<file path="config.mk">
export PLATFORM = ihp-sg13g2
export DESIGN_NAME = shiftreg_rw_engine_flat
export DESIGN_NICKNAME = d
export VERILOG_FILES = /design/src/rtl/shiftreg_pkg.sv /design/src/rtl/shiftreg_rw_engine_if.sv /design/src/rtl/half_period_tick.sv /design/src/rtl/shiftreg_rw_engine.sv /design/src/flat_wrapper.sv
export SDC_FILE = /design/constraint.sdc
export NUM_CORES = 1
export LEC_CHECK = 0
export ABC_AREA = 1
export BUFFER_PORTS_ARGS = -buffer_cell sg13g2_buf_2
export CELL_PAD_IN_SITES_DETAIL_PLACEMENT = 1
export CELL_PAD_IN_SITES_GLOBAL_PLACEMENT = 2
export CORE_ASPECT_RATIO = 1.25
export CORE_UTILIZATION = 34
export CTS_CLUSTER_DIAMETER = 150
export DETAILED_ROUTE_END_ITERATION = 10
export GPL_TIMING_DRIVEN = 0
export MAX_ROUTING_LAYER = Metal4
export PLACE_DENSITY = 0.78
export SYNTH_ARGS = -nofsm -noshare
export SYNTH_HDL_FRONTEND = slang
export SYNTH_SLANG_ARGS = --single-unit
export TNS_END_PERCENT = 10
</file>
<file path="constraint.sdc">
create_clock -name clk_in -period 1.36 [get_ports clk_in]
set_input_delay 0.068 -clock clk_in [delete_from_list [all_inputs] [get_ports clk_in]]
set_output_delay 0.068 -clock clk_in [all_outputs]
set_load 0.1 [all_outputs]
</file>
<file path="src/rtl/shiftreg_pkg.sv">
// Shared widths, FSM state type and div saturation helper for the
// configuration shift-register engine.
package shiftreg_pkg;

  localparam int unsigned DATA_WIDTH = 32;
  localparam int unsigned DIV_WIDTH  = 4;
  localparam int unsigned CNT_WIDTH  = 16;
  localparam int unsigned NB_WIDTH   = $clog2(DATA_WIDTH + 1);

  typedef enum logic [1:0] {
    IDLE = 2'd0,
    LOW  = 2'd1,
    HIGH = 2'd2,
    LOAD = 2'd3
  } state_e;

  // Largest usable exponent is CNT_WIDTH-1 so 2**div-1 fits the counter.
  function automatic logic [DIV_WIDTH-1:0] eff_div(input logic [DIV_WIDTH-1:0] div);
    if (32'(div) > CNT_WIDTH - 1) begin
      return DIV_WIDTH'(CNT_WIDTH - 1);
    end
    return div;
  endfunction

endpackage

</file>
<file path="src/rtl/shiftreg_rw_engine_if.sv">
// Control-side and chip-side signals of the shift-register engine.
interface shiftreg_rw_engine_if;
  import shiftreg_pkg::*;

  logic [DIV_WIDTH-1:0]  div;
  logic                  start;
  logic [NB_WIDTH-1:0]   nbits;
  logic [DATA_WIDTH-1:0] din;
  logic                  busy;
  logic                  done;
  logic [DATA_WIDTH-1:0] dout;
  logic                  sclk;
  logic                  sdo;
  logic                  sdi;
  logic                  sload;

  modport master (
    output div, start, nbits, din, sdi,
    input  busy, done, dout, sclk, sdo, sload
  );

  modport slave (
    input  div, start, nbits, din, sdi,
    output busy, done, dout, sclk, sdo, sload
  );

endinterface

</file>
<file path="src/rtl/half_period_tick.sv">
// Half-period timer: while clr_i is high it latches div and holds the count
// at zero; otherwise tick_c fires once every 2**eff_div(div) cycles.
module half_period_tick
  import shiftreg_pkg::*;
(
  input  logic                 clk_in,
  input  logic                 rst_n,
  input  logic                 clr_i,
  input  logic [DIV_WIDTH-1:0] div_i,
  output logic                 tick_c
);

  logic [CNT_WIDTH-1:0] cnt_q, cnt_d;
  logic [CNT_WIDTH-1:0] lim_q, lim_d;

  assign tick_c = (cnt_q == lim_q);

  always_comb begin
    lim_d = lim_q;
    cnt_d = cnt_q + CNT_WIDTH'(1);
    if (clr_i) begin
      lim_d = (CNT_WIDTH'(1) << eff_div(div_i)) - CNT_WIDTH'(1);
      cnt_d = '0;
    end else if (tick_c) begin
      cnt_d = '0;
    end
  end

  always_ff @(posedge clk_in or negedge rst_n) begin
    if (!rst_n) begin
      cnt_q <= '0;
      lim_q <= '0;
    end else begin
      cnt_q <= cnt_d;
      lim_q <= lim_d;
    end
  end

endmodule

</file>
<file path="src/rtl/shiftreg_rw_engine.sv">
// Serial read/write engine: shifts din out on sdo LSB-first while capturing
// sdi, strobes sload, then returns right-aligned read data with a done pulse.
module shiftreg_rw_engine
  import shiftreg_pkg::*;
(
  input  logic                 clk_in,
  input  logic                 rst_n,
  shiftreg_rw_engine_if.slave  bus
);

  state_e                state_q, state_d;
  logic [DATA_WIDTH-1:0] sr_q, sr_d;
  logic [DATA_WIDTH-1:0] dout_q, dout_d;
  logic [NB_WIDTH-1:0]   cnt_q, cnt_d;
  logic [NB_WIDTH-1:0]   nb_q, nb_d;
  logic                  busy_q, busy_d;
  logic                  done_q, done_d;
  logic                  sclk_q, sclk_d;
  logic                  sdo_q, sdo_d;
  logic                  sload_q, sload_d;
  logic                  tick_c;

  // Timer stays cleared in IDLE so the div present at the accept edge is the one used.
  half_period_tick u_tick (
    .clk_in (clk_in),
    .rst_n  (rst_n),
    .clr_i  (state_q == IDLE),
    .div_i  (bus.div),
    .tick_c (tick_c)
  );

  always_comb begin
    state_d = state_q;
    sr_d    = sr_q;
    dout_d  = dout_q;
    cnt_d   = cnt_q;
    nb_d    = nb_q;
    busy_d  = busy_q;
    done_d  = 1'b0;
    sclk_d  = sclk_q;
    sdo_d   = sdo_q;
    sload_d = sload_q;

    unique case (state_q)
      IDLE: begin
        if (bus.start) begin
          if (bus.nbits != '0) begin
            nb_d    = (bus.nbits > NB_WIDTH'(DATA_WIDTH)) ? NB_WIDTH'(DATA_WIDTH) : bus.nbits;
            sr_d    = bus.din;
            cnt_d   = '0;
            busy_d  = 1'b1;
            sclk_d  = 1'b0;
            sdo_d   = bus.din[0];
            state_d = LOW;
          end else begin
            done_d = 1'b1;
            dout_d = '0;
          end
        end
      end
      LOW: begin
        if (tick_c) begin
          sr_d    = {bus.sdi, sr_q[DATA_WIDTH-1:1]};
          cnt_d   = cnt_q + NB_WIDTH'(1);
          sclk_d  = 1'b1;
          state_d = HIGH;
        end
      end
      HIGH: begin
        if (tick_c) begin
          sclk_d = 1'b0;
          if (cnt_q < nb_q) begin
            sdo_d   = sr_q[0];
            state_d = LOW;
          end else begin
            sdo_d   = 1'b0;
            sload_d = 1'b1;
            state_d = LOAD;
          end
        end
      end
      LOAD: begin
        if (tick_c) begin
          sload_d = 1'b0;
          busy_d  = 1'b0;
          done_d  = 1'b1;
          // Captured bits sit in the top nb_q positions; slide them down to bit 0.
          dout_d  = sr_q >> (NB_WIDTH'(DATA_WIDTH) - nb_q);
          state_d = IDLE;
        end
      end
      default: state_d = IDLE;
    endcase
  end

  always_ff @(posedge clk_in or negedge rst_n) begin
    if (!rst_n) begin
      state_q <= IDLE;
      sr_q    <= '0;
      dout_q  <= '0;
      cnt_q   <= '0;
      nb_q    <= '0;
      busy_q  <= 1'b0;
      done_q  <= 1'b0;
      sclk_q  <= 1'b0;
      sdo_q   <= 1'b0;
      sload_q <= 1'b0;
    end else begin
      state_q <= state_d;
      sr_q    <= sr_d;
      dout_q  <= dout_d;
      cnt_q   <= cnt_d;
      nb_q    <= nb_d;
      busy_q  <= busy_d;
      done_q  <= done_d;
      sclk_q  <= sclk_d;
      sdo_q   <= sdo_d;
      sload_q <= sload_d;
    end
  end

  assign bus.busy  = busy_q;
  assign bus.done  = done_q;
  assign bus.dout  = dout_q;
  assign bus.sclk  = sclk_q;
  assign bus.sdo   = sdo_q;
  assign bus.sload = sload_q;

endmodule

</file>
<file path="src/flat_wrapper.sv">
// flat-port wrapper written by rule: the top's interface ports become plain ports
module shiftreg_rw_engine_flat import shiftreg_pkg::*;
  (clk_in, rst_n, bus_div, bus_start, bus_nbits, bus_din, bus_sdi, bus_busy, bus_done, bus_dout, bus_sclk, bus_sdo, bus_sload);
  shiftreg_rw_engine_if bus_i ();
  input  logic clk_in;
  input  logic rst_n;
  input wire logic [$bits(bus_i.div)-1:0] bus_div;
  input wire logic [$bits(bus_i.start)-1:0] bus_start;
  input wire logic [$bits(bus_i.nbits)-1:0] bus_nbits;
  input wire logic [$bits(bus_i.din)-1:0] bus_din;
  input wire logic [$bits(bus_i.sdi)-1:0] bus_sdi;
  output wire logic [$bits(bus_i.busy)-1:0] bus_busy;
  output wire logic [$bits(bus_i.done)-1:0] bus_done;
  output wire logic [$bits(bus_i.dout)-1:0] bus_dout;
  output wire logic [$bits(bus_i.sclk)-1:0] bus_sclk;
  output wire logic [$bits(bus_i.sdo)-1:0] bus_sdo;
  output wire logic [$bits(bus_i.sload)-1:0] bus_sload;
  assign bus_i.div = bus_div;
  assign bus_i.start = bus_start;
  assign bus_i.nbits = bus_nbits;
  assign bus_i.din = bus_din;
  assign bus_i.sdi = bus_sdi;
  assign bus_busy = bus_i.busy;
  assign bus_done = bus_i.done;
  assign bus_dout = bus_i.dout;
  assign bus_sclk = bus_i.sclk;
  assign bus_sdo = bus_i.sdo;
  assign bus_sload = bus_i.sload;
  shiftreg_rw_engine u_core (.clk_in(clk_in), .rst_n(rst_n), .bus(bus_i));
endmodule
</file>
==> qor.txt, run 1 <==
die width = 202 um
Synth Cell Area = 11900 um^2
largest buffer count on any clock path = 3
clock latency on the worst-skew pair = 0.37 ns
htree depth = 5
vias in the first global route = 7647
Syn Nets = 911
post-layout worst setup margin = -0.296 ns
Site Rows = 54
worst-margin pin slew = 0.355 ns
Pwr Density = 623 nW/um^2
period utilization = 122%
ant diodes = 0
total length of routed wires = 34.6 mm
crit path time final = 1.66 ns
Remaining DRCs = 0
largest net degree at the start of global routing = 17
Final Wtd Congestion = 0.610
Die ar. = 49300 um^2
Syn Inst Count = 865
Initial DRC Count = 497
Worst EP required = 1.60 ns
layout cell share with drive strength beyond 1 = 24.6%
startpoint type of the worst setup path = register
dpl hpwl = 26.5 mm
crit path kind = reg2reg
Sink Count = 114
max cap viols = 0
drt first pass iters = 4
post-route ant nets = 0
Core Box Area = 34000 um^2
io pins = 83
max-fanout violation count = 1
failing checks = max-fanout violations, negative setup slack
final slew viol count = 0
Fin Clk Skew = 0.00688 ns
Via density = 6.04
initial antenna violation count = 0
total gr overflow = 0
CP Capture Type = register
final hold slack = 0.0883 ns
RSZ-0062 raised after global routing = true
tap cell count = 0
flop2flop setup slack = -0.30 ns
Final #Nets = 1218
Fin. Hold Viols = 0
Max VDD drop = 10.0 mV
gr usage total = 13.3%
setup_tns = -11.71 ns
hold crit path type = in2reg
die height = 244 um
Slew headroom = 85.8%
Initial Util = 34.9%
CTS tree = done
Distinct cells, synth = 29
number of port buffers = 81
average cell area after synthesis = 13.7 um^2
P_leak = 1.09 uW
CP max FO = 7
Clock transition at path regs = 0.02 ns
synth warn = 1
Synth Register Bits = 114
Root Driver = buf_8
sequential element share of the synthesized area = 47.0%
CTS buffer count = 49
wire per inst = 29.2 um
Peak Freq = 0.604 GHz
status = finished, violations left
Finish-stage setup viols = 80
critical path arrival = 1.90 ns
first-pass GRT wire length = 53.3 mm
synthesis-to-finish area growth = 43.4%
via count = 7156
per-layer routing:
layer   wire length (um)  up-vias  GRT usage (%)
Metal1                 -     3629              -
Metal2             19700     3391           26.3
Metal3             13600      136           13.1
Metal4              1270        0          0.506
Metal5                 0        -              -
placed cells by master, fill, tap and decap left out, types with 7 or more instances in the layout:
master | synthesis | layout
a21oi_1 | 46 | 34
a21oi_2 | 0 | 12
a22oi_1 | 51 | 51
buf_1 | 33 | 88
buf_16 | 0 | 26
buf_2 | 12 | 114
buf_4 | 3 | 22
buf_8 | 1 | 60
dfrbpq_1 | 114 | 107
dfrbpq_2 | 0 | 7
dlygate4sd3_1 | 0 | 44
inv_1 | 101 | 104
inv_2 | 2 | 12
mux2_1 | 9 | 8
nand2_1 | 158 | 149
nand2_2 | 3 | 12
nand2b_1 | 21 | 21
nand3_1 | 19 | 19
nand4_1 | 8 | 8
nor2_1 | 70 | 58
nor2_2 | 4 | 16
nor3_1 | 18 | 17
o21ai_1 | 168 | 168
power breakdown:
part	total, uW	internal, uW	switching [uW]
Sequential	4510	4460	47.3
Clock	4950	3510	1430
Combinational	1160	518	645
Total	10600	8490	2130
timing repair:
item,in CTS,in global routing
endpoints found under the hold margin,49,0
endpoints found under the setup margin,103,102
hold buffers,44,0
resized for setup,177,33
pin swaps,34,36
setup buffers,49,25
synthesized netlist by cell type:
| library cell | n | area (um^2) |
|---|---|---|
| a22oi_1 | 51 | 553 |
| inv_1 | 101 | 550 |
| inv_2 | 2 | 14.5 |
| dfrbpq_1 | 114 | 5580 |
| nand2_2 | 3 | 32.7 |
| nand3_1 | 19 | 172 |
| buf_1 | 33 | 240 |
| nand4_1 | 8 | 87.1 |
| nor3_2 | 4 | 65.3 |
| a21o_1 | 2 | 25.4 |
| xnor2_1 | 6 | 87.1 |
| nand2b_2 | 1 | 14.5 |
| and2_1 | 2 | 18.1 |
| nor2_2 | 4 | 43.5 |
| nor2b_2 | 1 | 12.7 |
| nor2b_1 | 5 | 45.4 |
| nor2_1 | 70 | 508 |
| nand2_1 | 158 | 1150 |
| buf_2 | 12 | 109 |
| buf_8 | 1 | 23.6 |
| a21oi_1 | 46 | 417 |
| nor3_1 | 18 | 163 |
| buf_4 | 3 | 43.5 |
| o21ai_1 | 168 | 1520 |
| nor4_1 | 1 | 10.9 |
| mux2_1 | 9 | 163 |
| nand3b_1 | 1 | 12.7 |
| and3_1 | 1 | 12.7 |
| nand2b_1 | 21 | 191 |
logic make-up (layout without fill, tap and decap cells):
| group | count (synthesis) | after routing | synth area share, % |
|---|---|---|---|
| AND/OR/NAND/NOR | 317 | 317 | 21.4 |
| XOR/XNOR | 6 | 6 | 0.734 |
| flip-flops | 114 | 114 | 47.0 |
| multiplexers | 9 | 9 | 1.38 |
| AO/OA/AOI/OAI | 267 | 267 | 21.2 |
| buffers and inverters | 152 | 471 | 8.25 |
flip-flops by register name, indices dropped and copies added, names as in the netlist:
signal	cells
u_core.state_q	2
u_core.u_tick.cnt_q	16
u_core.bus.busy	1
u_core.sr_q	32
u_core.bus.dout	32
u_core.bus.sdo	1
u_core.bus.done	1
u_core.bus.sclk	1
u_core.cnt_q	6
u_core.nb_q	6
u_core.u_tick.lim_q	15
u_core.bus.sload	1
per-stage QoR:
step	total power, uW	std cells	setup WS, ns	util, %	instance area, um^2
after floorplan	5020	865	0.00135	-	11900
after global routing	11000	1184	-0.365	50.1	17000
after CTS	10600	1164	-0.234	49.1	16700
after detailed placement	5380	1010	-0.643	38.5	13100
final	10600	1184	-0.296	50.1	17000
after global placement	5330	946	-0.452	37.1	12600
cell type report:
cell class | count | area (um^2)
multi-input cells | 599 | 5460
flip-flops and latches | 114 | 5600
inverters | 103 | 588
clock buffers | 49 | 1500
clock inverters | 14 | 76.2
repair buffers | 259 | 3100
fillers | 2389 | 17000
plain buffers | 46 | 702
critical path: stages, from the launching register on:
cell and delay [ns]:
dfrbpq_1 0.19, buf_8 0.09, nor2_2 0.04, buf_2 0.08, nor2_2 0.11, buf_8 0.11
buf_16 0.07, buf_16 0.06, buf_16 0.06, buf_1 0.07, nand2_1 0.05, o21ai_1 0.09
nand2_2 0.10, o21ai_1 0.08, nand2_1 0.08, o21ai_1 0.07, a21oi_2 0.10, a22oi_1 0.07
path summary, 6_finish.rpt:
path                                   startpoint                     end  depth (start not counted)
setup / recovery                   u_core.nb_q[0]      u_core.bus.dout[1]                         17
hold / removal                          bus_start       u_core.state_q[0]                          5
setup reg to reg                   u_core.nb_q[0]      u_core.bus.dout[1]                         17
hold reg to reg            u_core.u_tick.cnt_q[0]  u_core.u_tick.cnt_q[0]                          1
max in group asynchronous                   rst_n     u_core.bus.dout[17]                          5
min in group asynchronous                   rst_n     u_core.bus.dout[11]                          3
Note: power is estimated with default switching activity, not from simulation.
==> inputs of run 2 (changes only) <==
- CORE_MARGIN: default -> 25
==> run 2 against run 1 <==
Via count rose by 3.4%. Clock skew fell by 0.00074 ns. Largest cell class unchanged. Largest power group unchanged. Cell area rose by 3.4%. Maximum frequency rose by 4.2%. First-iteration DRC count fell by 7.6%. Count of clock-buffer cells in the layout did not move. Register-to-register slack improved by 0.07 ns. The run still ends with max-fanout violations, negative setup slack unresolved. Clock power barely moved. Final cell count rose by 1.4%. Wire length rose by 6.6%. Utilization rose by 1.7 points.
==> qor.txt, run 2 (synthesis results as in run 1) <==
Peak Freq = 0.630 GHz (was 0.604 GHz)
drt first pass iters = 5 (was 4)
CP max FO = 7 (unchanged)
post-layout worst setup margin = -0.228 ns (was -0.296 ns)
CP Capture Type = register (unchanged)
Initial DRC Count = 459 (was 497)
FF+latch area = 5610 um^2 (was 5600 um^2)
CTS buffer count = 49 (unchanged)
crit path kind = reg2reg (unchanged)
htree depth = 5 (unchanged)
R2R Path Start = u_core.nb_q[0] (unchanged)
hold crit path type = in2reg (unchanged)
die width = 217 um (was 202 um)
failing checks = max-fanout violations, negative setup slack (unchanged)
crit path time final = 1.59 ns (was 1.66 ns)
Clock transition at path regs = 0.03 ns (was 0.02 ns)
max-fanout violation count = 1 (unchanged)
worst reg2reg path endpoint = u_core.bus.dout[15] (was u_core.bus.dout[1])
Worst EP required = 1.61 ns (was 1.60 ns)
total length of routed wires = 36.9 mm (was 34.6 mm)
Initial Util = 34.9% (unchanged)
dpl hpwl = 27.2 mm (was 26.5 mm)
Die ar. = 56200 um^2 (was 49300 um^2)
Max VDD drop = 55.1 mV (was 10.0 mV)
io pins = 83 (unchanged)
final hold slack = 0.0756 ns (was 0.0883 ns)
synthesis-to-finish area growth = 48.3% (was 43.4%)
setup_tns = -8.12 ns (was -11.71 ns)
cell count of the worst reg-to-reg path = 15 (was 17)
most frequent cells in the layout = o21ai_1 (168), nand2_1 (145), buf_2 (116) (was o21ai_1 (168), nand2_1 (149), buf_2 (114))
layout cell share with drive strength beyond 1 = 26.8% (was 24.6%)
Slew headroom = 83.0% (was 85.8%)
Pwr Total = 10600 uW (about the same)
gr usage total = 12.0% (was 13.3%)
Site Rows = 54 (unchanged)
worst hold path endpoint = u_core.state_q[0] (unchanged)
worst-margin pin slew = 0.426 ns (was 0.355 ns)
wire per inst = 30.7 um (was 29.2 um)
Core Box Area = 34000 um^2 (unchanged)
first-pass GRT wire length = 54.5 mm (was 53.3 mm)
WHS Path Cells = 5 (unchanged)
clock latency on the worst-skew pair = 0.37 ns (about the same)
total gr overflow = 0 (unchanged)
via count = 7396 (was 7156)
tap cell count = 0 (unchanged)
most common cell after layout, fill and taps aside = o21ai_1 (unchanged)
critical path arrival = 1.84 ns (was 1.90 ns)
filler cell count = 2309 (was 2389)
Remaining DRCs = 0 (unchanged)
ant diodes = 0 (unchanged)
number of port buffers = 81 (unchanged)
RSZ-0062 raised after global routing = true (unchanged)
Multi-input gate area = 5480 um^2 (was 5460 um^2)
Pwr Density = 603 nW/um^2 (was 623 nW/um^2)
Root Driver = buf_8 (unchanged)
status = finished, violations left (unchanged)
Finish-stage setup viols = 71 (was 80)
largest net degree at the start of global routing = 17 (unchanged)
CTS tree = done (unchanged)
max cap viols = 0 (unchanged)
vias in the first global route = 7490 (was 7647)
flop2flop setup slack = -0.23 ns (was -0.30 ns)
Fin Clk Skew = 0.00615 ns (was 0.00688 ns)
final slew viol count = 0 (unchanged)
post-route ant nets = 0 (unchanged)
Via density = 6.16 (was 6.04)
Fin. Hold Viols = 0 (unchanged)
period utilization = 117% (was 122%)
largest buffer count on any clock path = 3 (unchanged)
initial antenna violation count = 0 (unchanged)
Final Wtd Congestion = 0.618 (was 0.610)
startpoint type of the worst setup path = register (unchanged)
HP Start = bus_start (unchanged)
Final #Nets = 1234 (was 1218)
die height = 259 um (was 244 um)
P_leak = 1.07 uW (was 1.09 uW)
Sink Count = 114 (unchanged)
==> run 2: cell count changes in the layout (fill, tap and decap cells not counted), moves of 3 or more <==
cell / previous run / this run
nand2_2: 12 / 16
nor2_1: 58 / 61
a21oi_2: 12 / 15
nor2_2: 16 / 13
inv_1: 104 / 101
dfrbpq_2: 7 / 15
nand2_1: 149 / 145
buf_16: 26 / 34
dfrbpq_1: 107 / 99
a21oi_1: 34 / 31
buf_8: 60 / 69
buf_4: 22 / 18
==> run 2: power by group <==
part / internal, uW / switching (uW)
logic: 529 / 648
clock network: 3510 / 1420
registers: 4460 / 49.2
==> run 2: through the flow <==
stage | util (%) | std cells | setup slack, ns | cell area (um^2)
2_1_floorplan | - | 865 | 0.00135 | 11900
3_3_place_gp | 37.1 | 946 | -0.448 | 12600
3_5_place_dp | 38.5 | 1010 | -0.624 | 13100
4_1_cts | 49.7 | 1170 | -0.214 | 16900
5_1_grt | 51.8 | 1200 | -0.392 | 17600
6_report | 51.8 | 1200 | -0.228 | 17600
==> run 2: critical path, stage by stage (launching register included) <==
cell      delay [ns]
dfrbpq_2        0.22
nor2_2          0.12
nor2_2          0.09
buf_8           0.09
buf_16          0.07
buf_16          0.07
buf_16          0.07
o21ai_1         0.14
buf_1           0.11
nand2_1         0.05
o21ai_1         0.08
a21oi_1         0.10
nand2_1         0.07
o21ai_1         0.08
nand3_1         0.06
o21ai_1         0.05
==> run 2: cell type report <==
class | count | share of cell area [%]
Clock buffer | 49 | 8.54
Clock inverter | 14 | 0.433
Inverter | 103 | 3.41
Multi-Input combinational cell | 599 | 31.1
Buffer | 46 | 4.59
Sequential cell | 114 | 31.9
Timing Repair Buffer | 275 | 20.0
==> run 2: worst max path at each step <==
stage	endpoint	start	slack [ns]	cells after the start
floorplan	u_core.u_tick.cnt_q[15]	u_core.u_tick.cnt_q[0]	0.001	9
global placement	u_core.u_tick.cnt_q[0]	rst_n	-0.45	1
detailed placement	u_core.bus.dout[23]	u_core.nb_q[0]	-0.62	16
CTS	u_core.bus.dout[3]	u_core.nb_q[0]	-0.21	13
global route	u_core.bus.dout[15]	u_core.nb_q[0]	-0.39	15
finish	u_core.bus.dout[15]	u_core.nb_q[0]	-0.23	15
==> run 2: what timing repair did <==
action,4_1_cts,5_1_grt
endpoints found under the setup margin,102,99
setup buffers,58,37
pin swaps,42,41
resized for setup,191,74
hold buffers,43,0
endpoints found under the hold margin,47,0
==> run 2: per-layer routing <==
layer | vias to the layer above | wire, um | global-route usage [%]
Metal1 | 3660 | - | -
Metal2 | 3510 | 21200 | 24.2
Metal4 | 0 | 1800 | 0.458
Metal3 | 226 | 13900 | 11.5
Metal5 | - | 0 | -
==> inputs of run 3 (changes only) <==
- CELL_PAD_IN_SITES_DETAIL_PLACEMENT: 1 -> 0
==> run 3 against run 2 <==
The run still ends with max-fanout violations, negative setup slack unresolved. Sequential power about the same. Global-route usage down 0.95 points. First-iteration DRC count rose by 3.5%. Die area unchanged.
==> qor.txt, run 3 (synthesis results as in run 1) <==
RSZ-0062 raised after global routing = true (unchanged)
ant diodes = 0 (unchanged)
Internal = 8480 uW (was 8500 uW)
CP max FO = 8 (was 7)
die height = 259 um (unchanged)
gr usage total = 11.0% (was 12.0%)
max cap viols = 0 (unchanged)
clock latency on the worst-skew pair = 0.38 ns (was 0.37 ns)
cell count of the worst reg-to-reg path = 13 (was 15)
worst setup path end = u_core.bus.dout[0] (was u_core.bus.dout[15])
number of port buffers = 81 (unchanged)
Via density = 6.06 (was 6.16)
Place WS = -0.602 ns (was -0.624 ns)
vias in the first global route = 7223 (was 7490)
worst-margin pin slew = 0.349 ns (was 0.426 ns)
Initial DRC Count = 475 (was 459)
R2R Path Start = u_core.nb_q[0] (unchanged)
period utilization = 114% (was 117%)
Clock transition at path regs = 0.03 ns (about the same)
Logic pwr share = 10.6% (was 11.1%)
CP startpoint = u_core.nb_q[0] (unchanged)
Pwr Total = 10600 uW (about the same)
crit path time final = 1.55 ns (was 1.59 ns)
startpoint type of the worst setup path = register (unchanged)
Core Box Area = 34000 um^2 (unchanged)
max-fanout violation count = 1 (unchanged)
Finish-stage setup viols = 75 (was 71)
htree depth = 5 (unchanged)
Flop pwr share = 42.6% (was 42.5%)
Max VDD drop = 9.07 mV (was 55.1 mV)
Slew headroom = 86.1% (was 83.0%)
crit path kind = reg2reg (unchanged)
Worst EP required = 1.61 ns (about the same)
final core utilization = 50.4% (was 51.8%)
post-route ant nets = 0 (unchanged)
tap cell count = 0 (unchanged)
first-pass GRT wire length = 50.5 mm (was 54.5 mm)
worst reg2reg path endpoint = u_core.bus.dout[0] (was u_core.bus.dout[15])
layout cell share with drive strength beyond 1 = 25.8% (was 26.8%)
post-route cell area = 17100 um^2 (was 17600 um^2)
total gr overflow = 0 (unchanged)
WHS Path Cells = 5 (unchanged)
post-layout worst setup margin = -0.195 ns (was -0.228 ns)
final slew viol count = 0 (unchanged)
Final #Nets = 1206 (was 1234)
drt first pass iters = 6 (was 5)
failing checks = max-fanout violations, negative setup slack (unchanged)
most frequent cells in the layout = o21ai_1 (168), nand2_1 (145), buf_2 (107) (was o21ai_1 (168), nand2_1 (145), buf_2 (116))
placed cell area = 13100 um^2 (unchanged)
Root Driver = buf_8 (unchanged)
Pwr Density = 618 nW/um^2 (was 603 nW/um^2)
Peak Freq = 0.643 GHz (was 0.630 GHz)
Die ar. = 56200 um^2 (unchanged)
hold crit path type = in2reg (unchanged)
dpl hpwl = 26.0 mm (was 27.2 mm)
CP Capture Type = register (unchanged)
via count = 7097 (was 7396)
CTS buffer count = 49 (unchanged)
largest net degree at the start of global routing = 17 (unchanged)
largest buffer count on any clock path = 3 (unchanged)
io pins = 83 (unchanged)
Fin Clk Skew = 0.0204 ns (was 0.00615 ns)
Clk pwr share = 46.8% (was 46.5%)
critical path arrival = 1.80 ns (was 1.84 ns)
P_leak = 1.19 uW (was 1.07 uW)
synthesis-to-finish area growth = 44.3% (was 48.3%)
Initial Util = 34.9% (unchanged)
flop2flop setup slack = -0.19 ns (was -0.23 ns)
most common cell after layout, fill and taps aside = o21ai_1 (unchanged)
wire per inst = 28.5 um (was 30.7 um)
total length of routed wires = 33.4 mm (was 36.9 mm)
sw frac = 19.9% (was 20.0%)
CTS tree = done (unchanged)
Psw = 2100 uW (was 2120 uW)
Final Wtd Congestion = 0.618 (unchanged)
Remaining DRCs = 0 (unchanged)
Site Rows = 54 (unchanged)
Fin. Hold Viols = 0 (unchanged)
initial antenna violation count = 0 (unchanged)
Sink Count = 114 (unchanged)
die width = 217 um (unchanged)
status = finished, violations left (unchanged)
==> run 3: changes by cell type in the layout (fill, tap and decap cells not counted), sizes merged <==
cell | previous run | this run
buf | 327 | 299
==> run 3: timing repair <==
item	in CTS	in global routing
hold endpoints to repair	48	0
endpoints found under the setup margin	100	96
hold buffers	43	0
gates resized for setup	174	71
setup buffers	40	21
pin swaps	36	46
==> run 3: power by group through the flow <==
stage / combinational (uW) / clock (uW) / sequential, uW
after global placement: 780 / 0 / 4540
after detailed placement: 837 / 0 / 4530
after floorplan: 497 / 0 / 4520
after CTS: 1040 / 4980 / 4500
after global routing: 1220 / 5180 / 4510
final: 1130 / 4950 / 4510
==> run 3: per-stage QoR <==
stage	cells	setup TNS [ns]	hold slack, ns
floorplan	865	0	0.165
global placement	946	-72.69	0.272
detailed placement	1010	-37.69	0.268
CTS	1155	-7.70	0.0760
global route	1172	-17.21	0.0748
finish	1172	-6.88	0.0670
==> run 3: layer usage <==
metal	GRT usage (%)	wire (um)	vias up
Metal3	11.2	13300	172
Metal4	0.474	1510	0
Metal1	-	-	3608
Metal5	-	0	-
Metal2	21.4	18600	3317
==> run 3: area by class of cell <==
type                       instances  area, um^2
fill                            2030       16900
timing repair buffer             246        3100
multi-input combinational        599        5490
sequential                       114        5600
clock buffer                      49        1500
clock inverter                    14        76.2
inverter                         103         601
buffer                            47         760
==> run 3: worst min path at each step <==
stage / start / to / slack [ns]
after global placement: bus_din[14] / u_core.sr_q[14] / 0.27
after global routing: bus_start / u_core.state_q[0] / 0.07
after detailed placement: bus_nbits[1] / u_core.nb_q[1] / 0.27
after CTS: bus_start / u_core.state_q[1] / 0.08
after floorplan: rst_n / u_core.bus.busy / 0.17
final: bus_start / u_core.state_q[1] / 0.07
==> run 3: critical path, cell delays in order, from the launching register on <==
cell and delay, ns:
dfrbpq_2 0.23, nor2_2 0.13, nor2_2 0.10, buf_8 0.10, buf_16 0.07, buf_16 0.07, buf_16 0.07, o21ai_1 0.13
nand2_1 0.08, o21ai_1 0.07, nand2_1 0.08, o21ai_1 0.08, o21ai_1 0.09, mux2_1 0.12
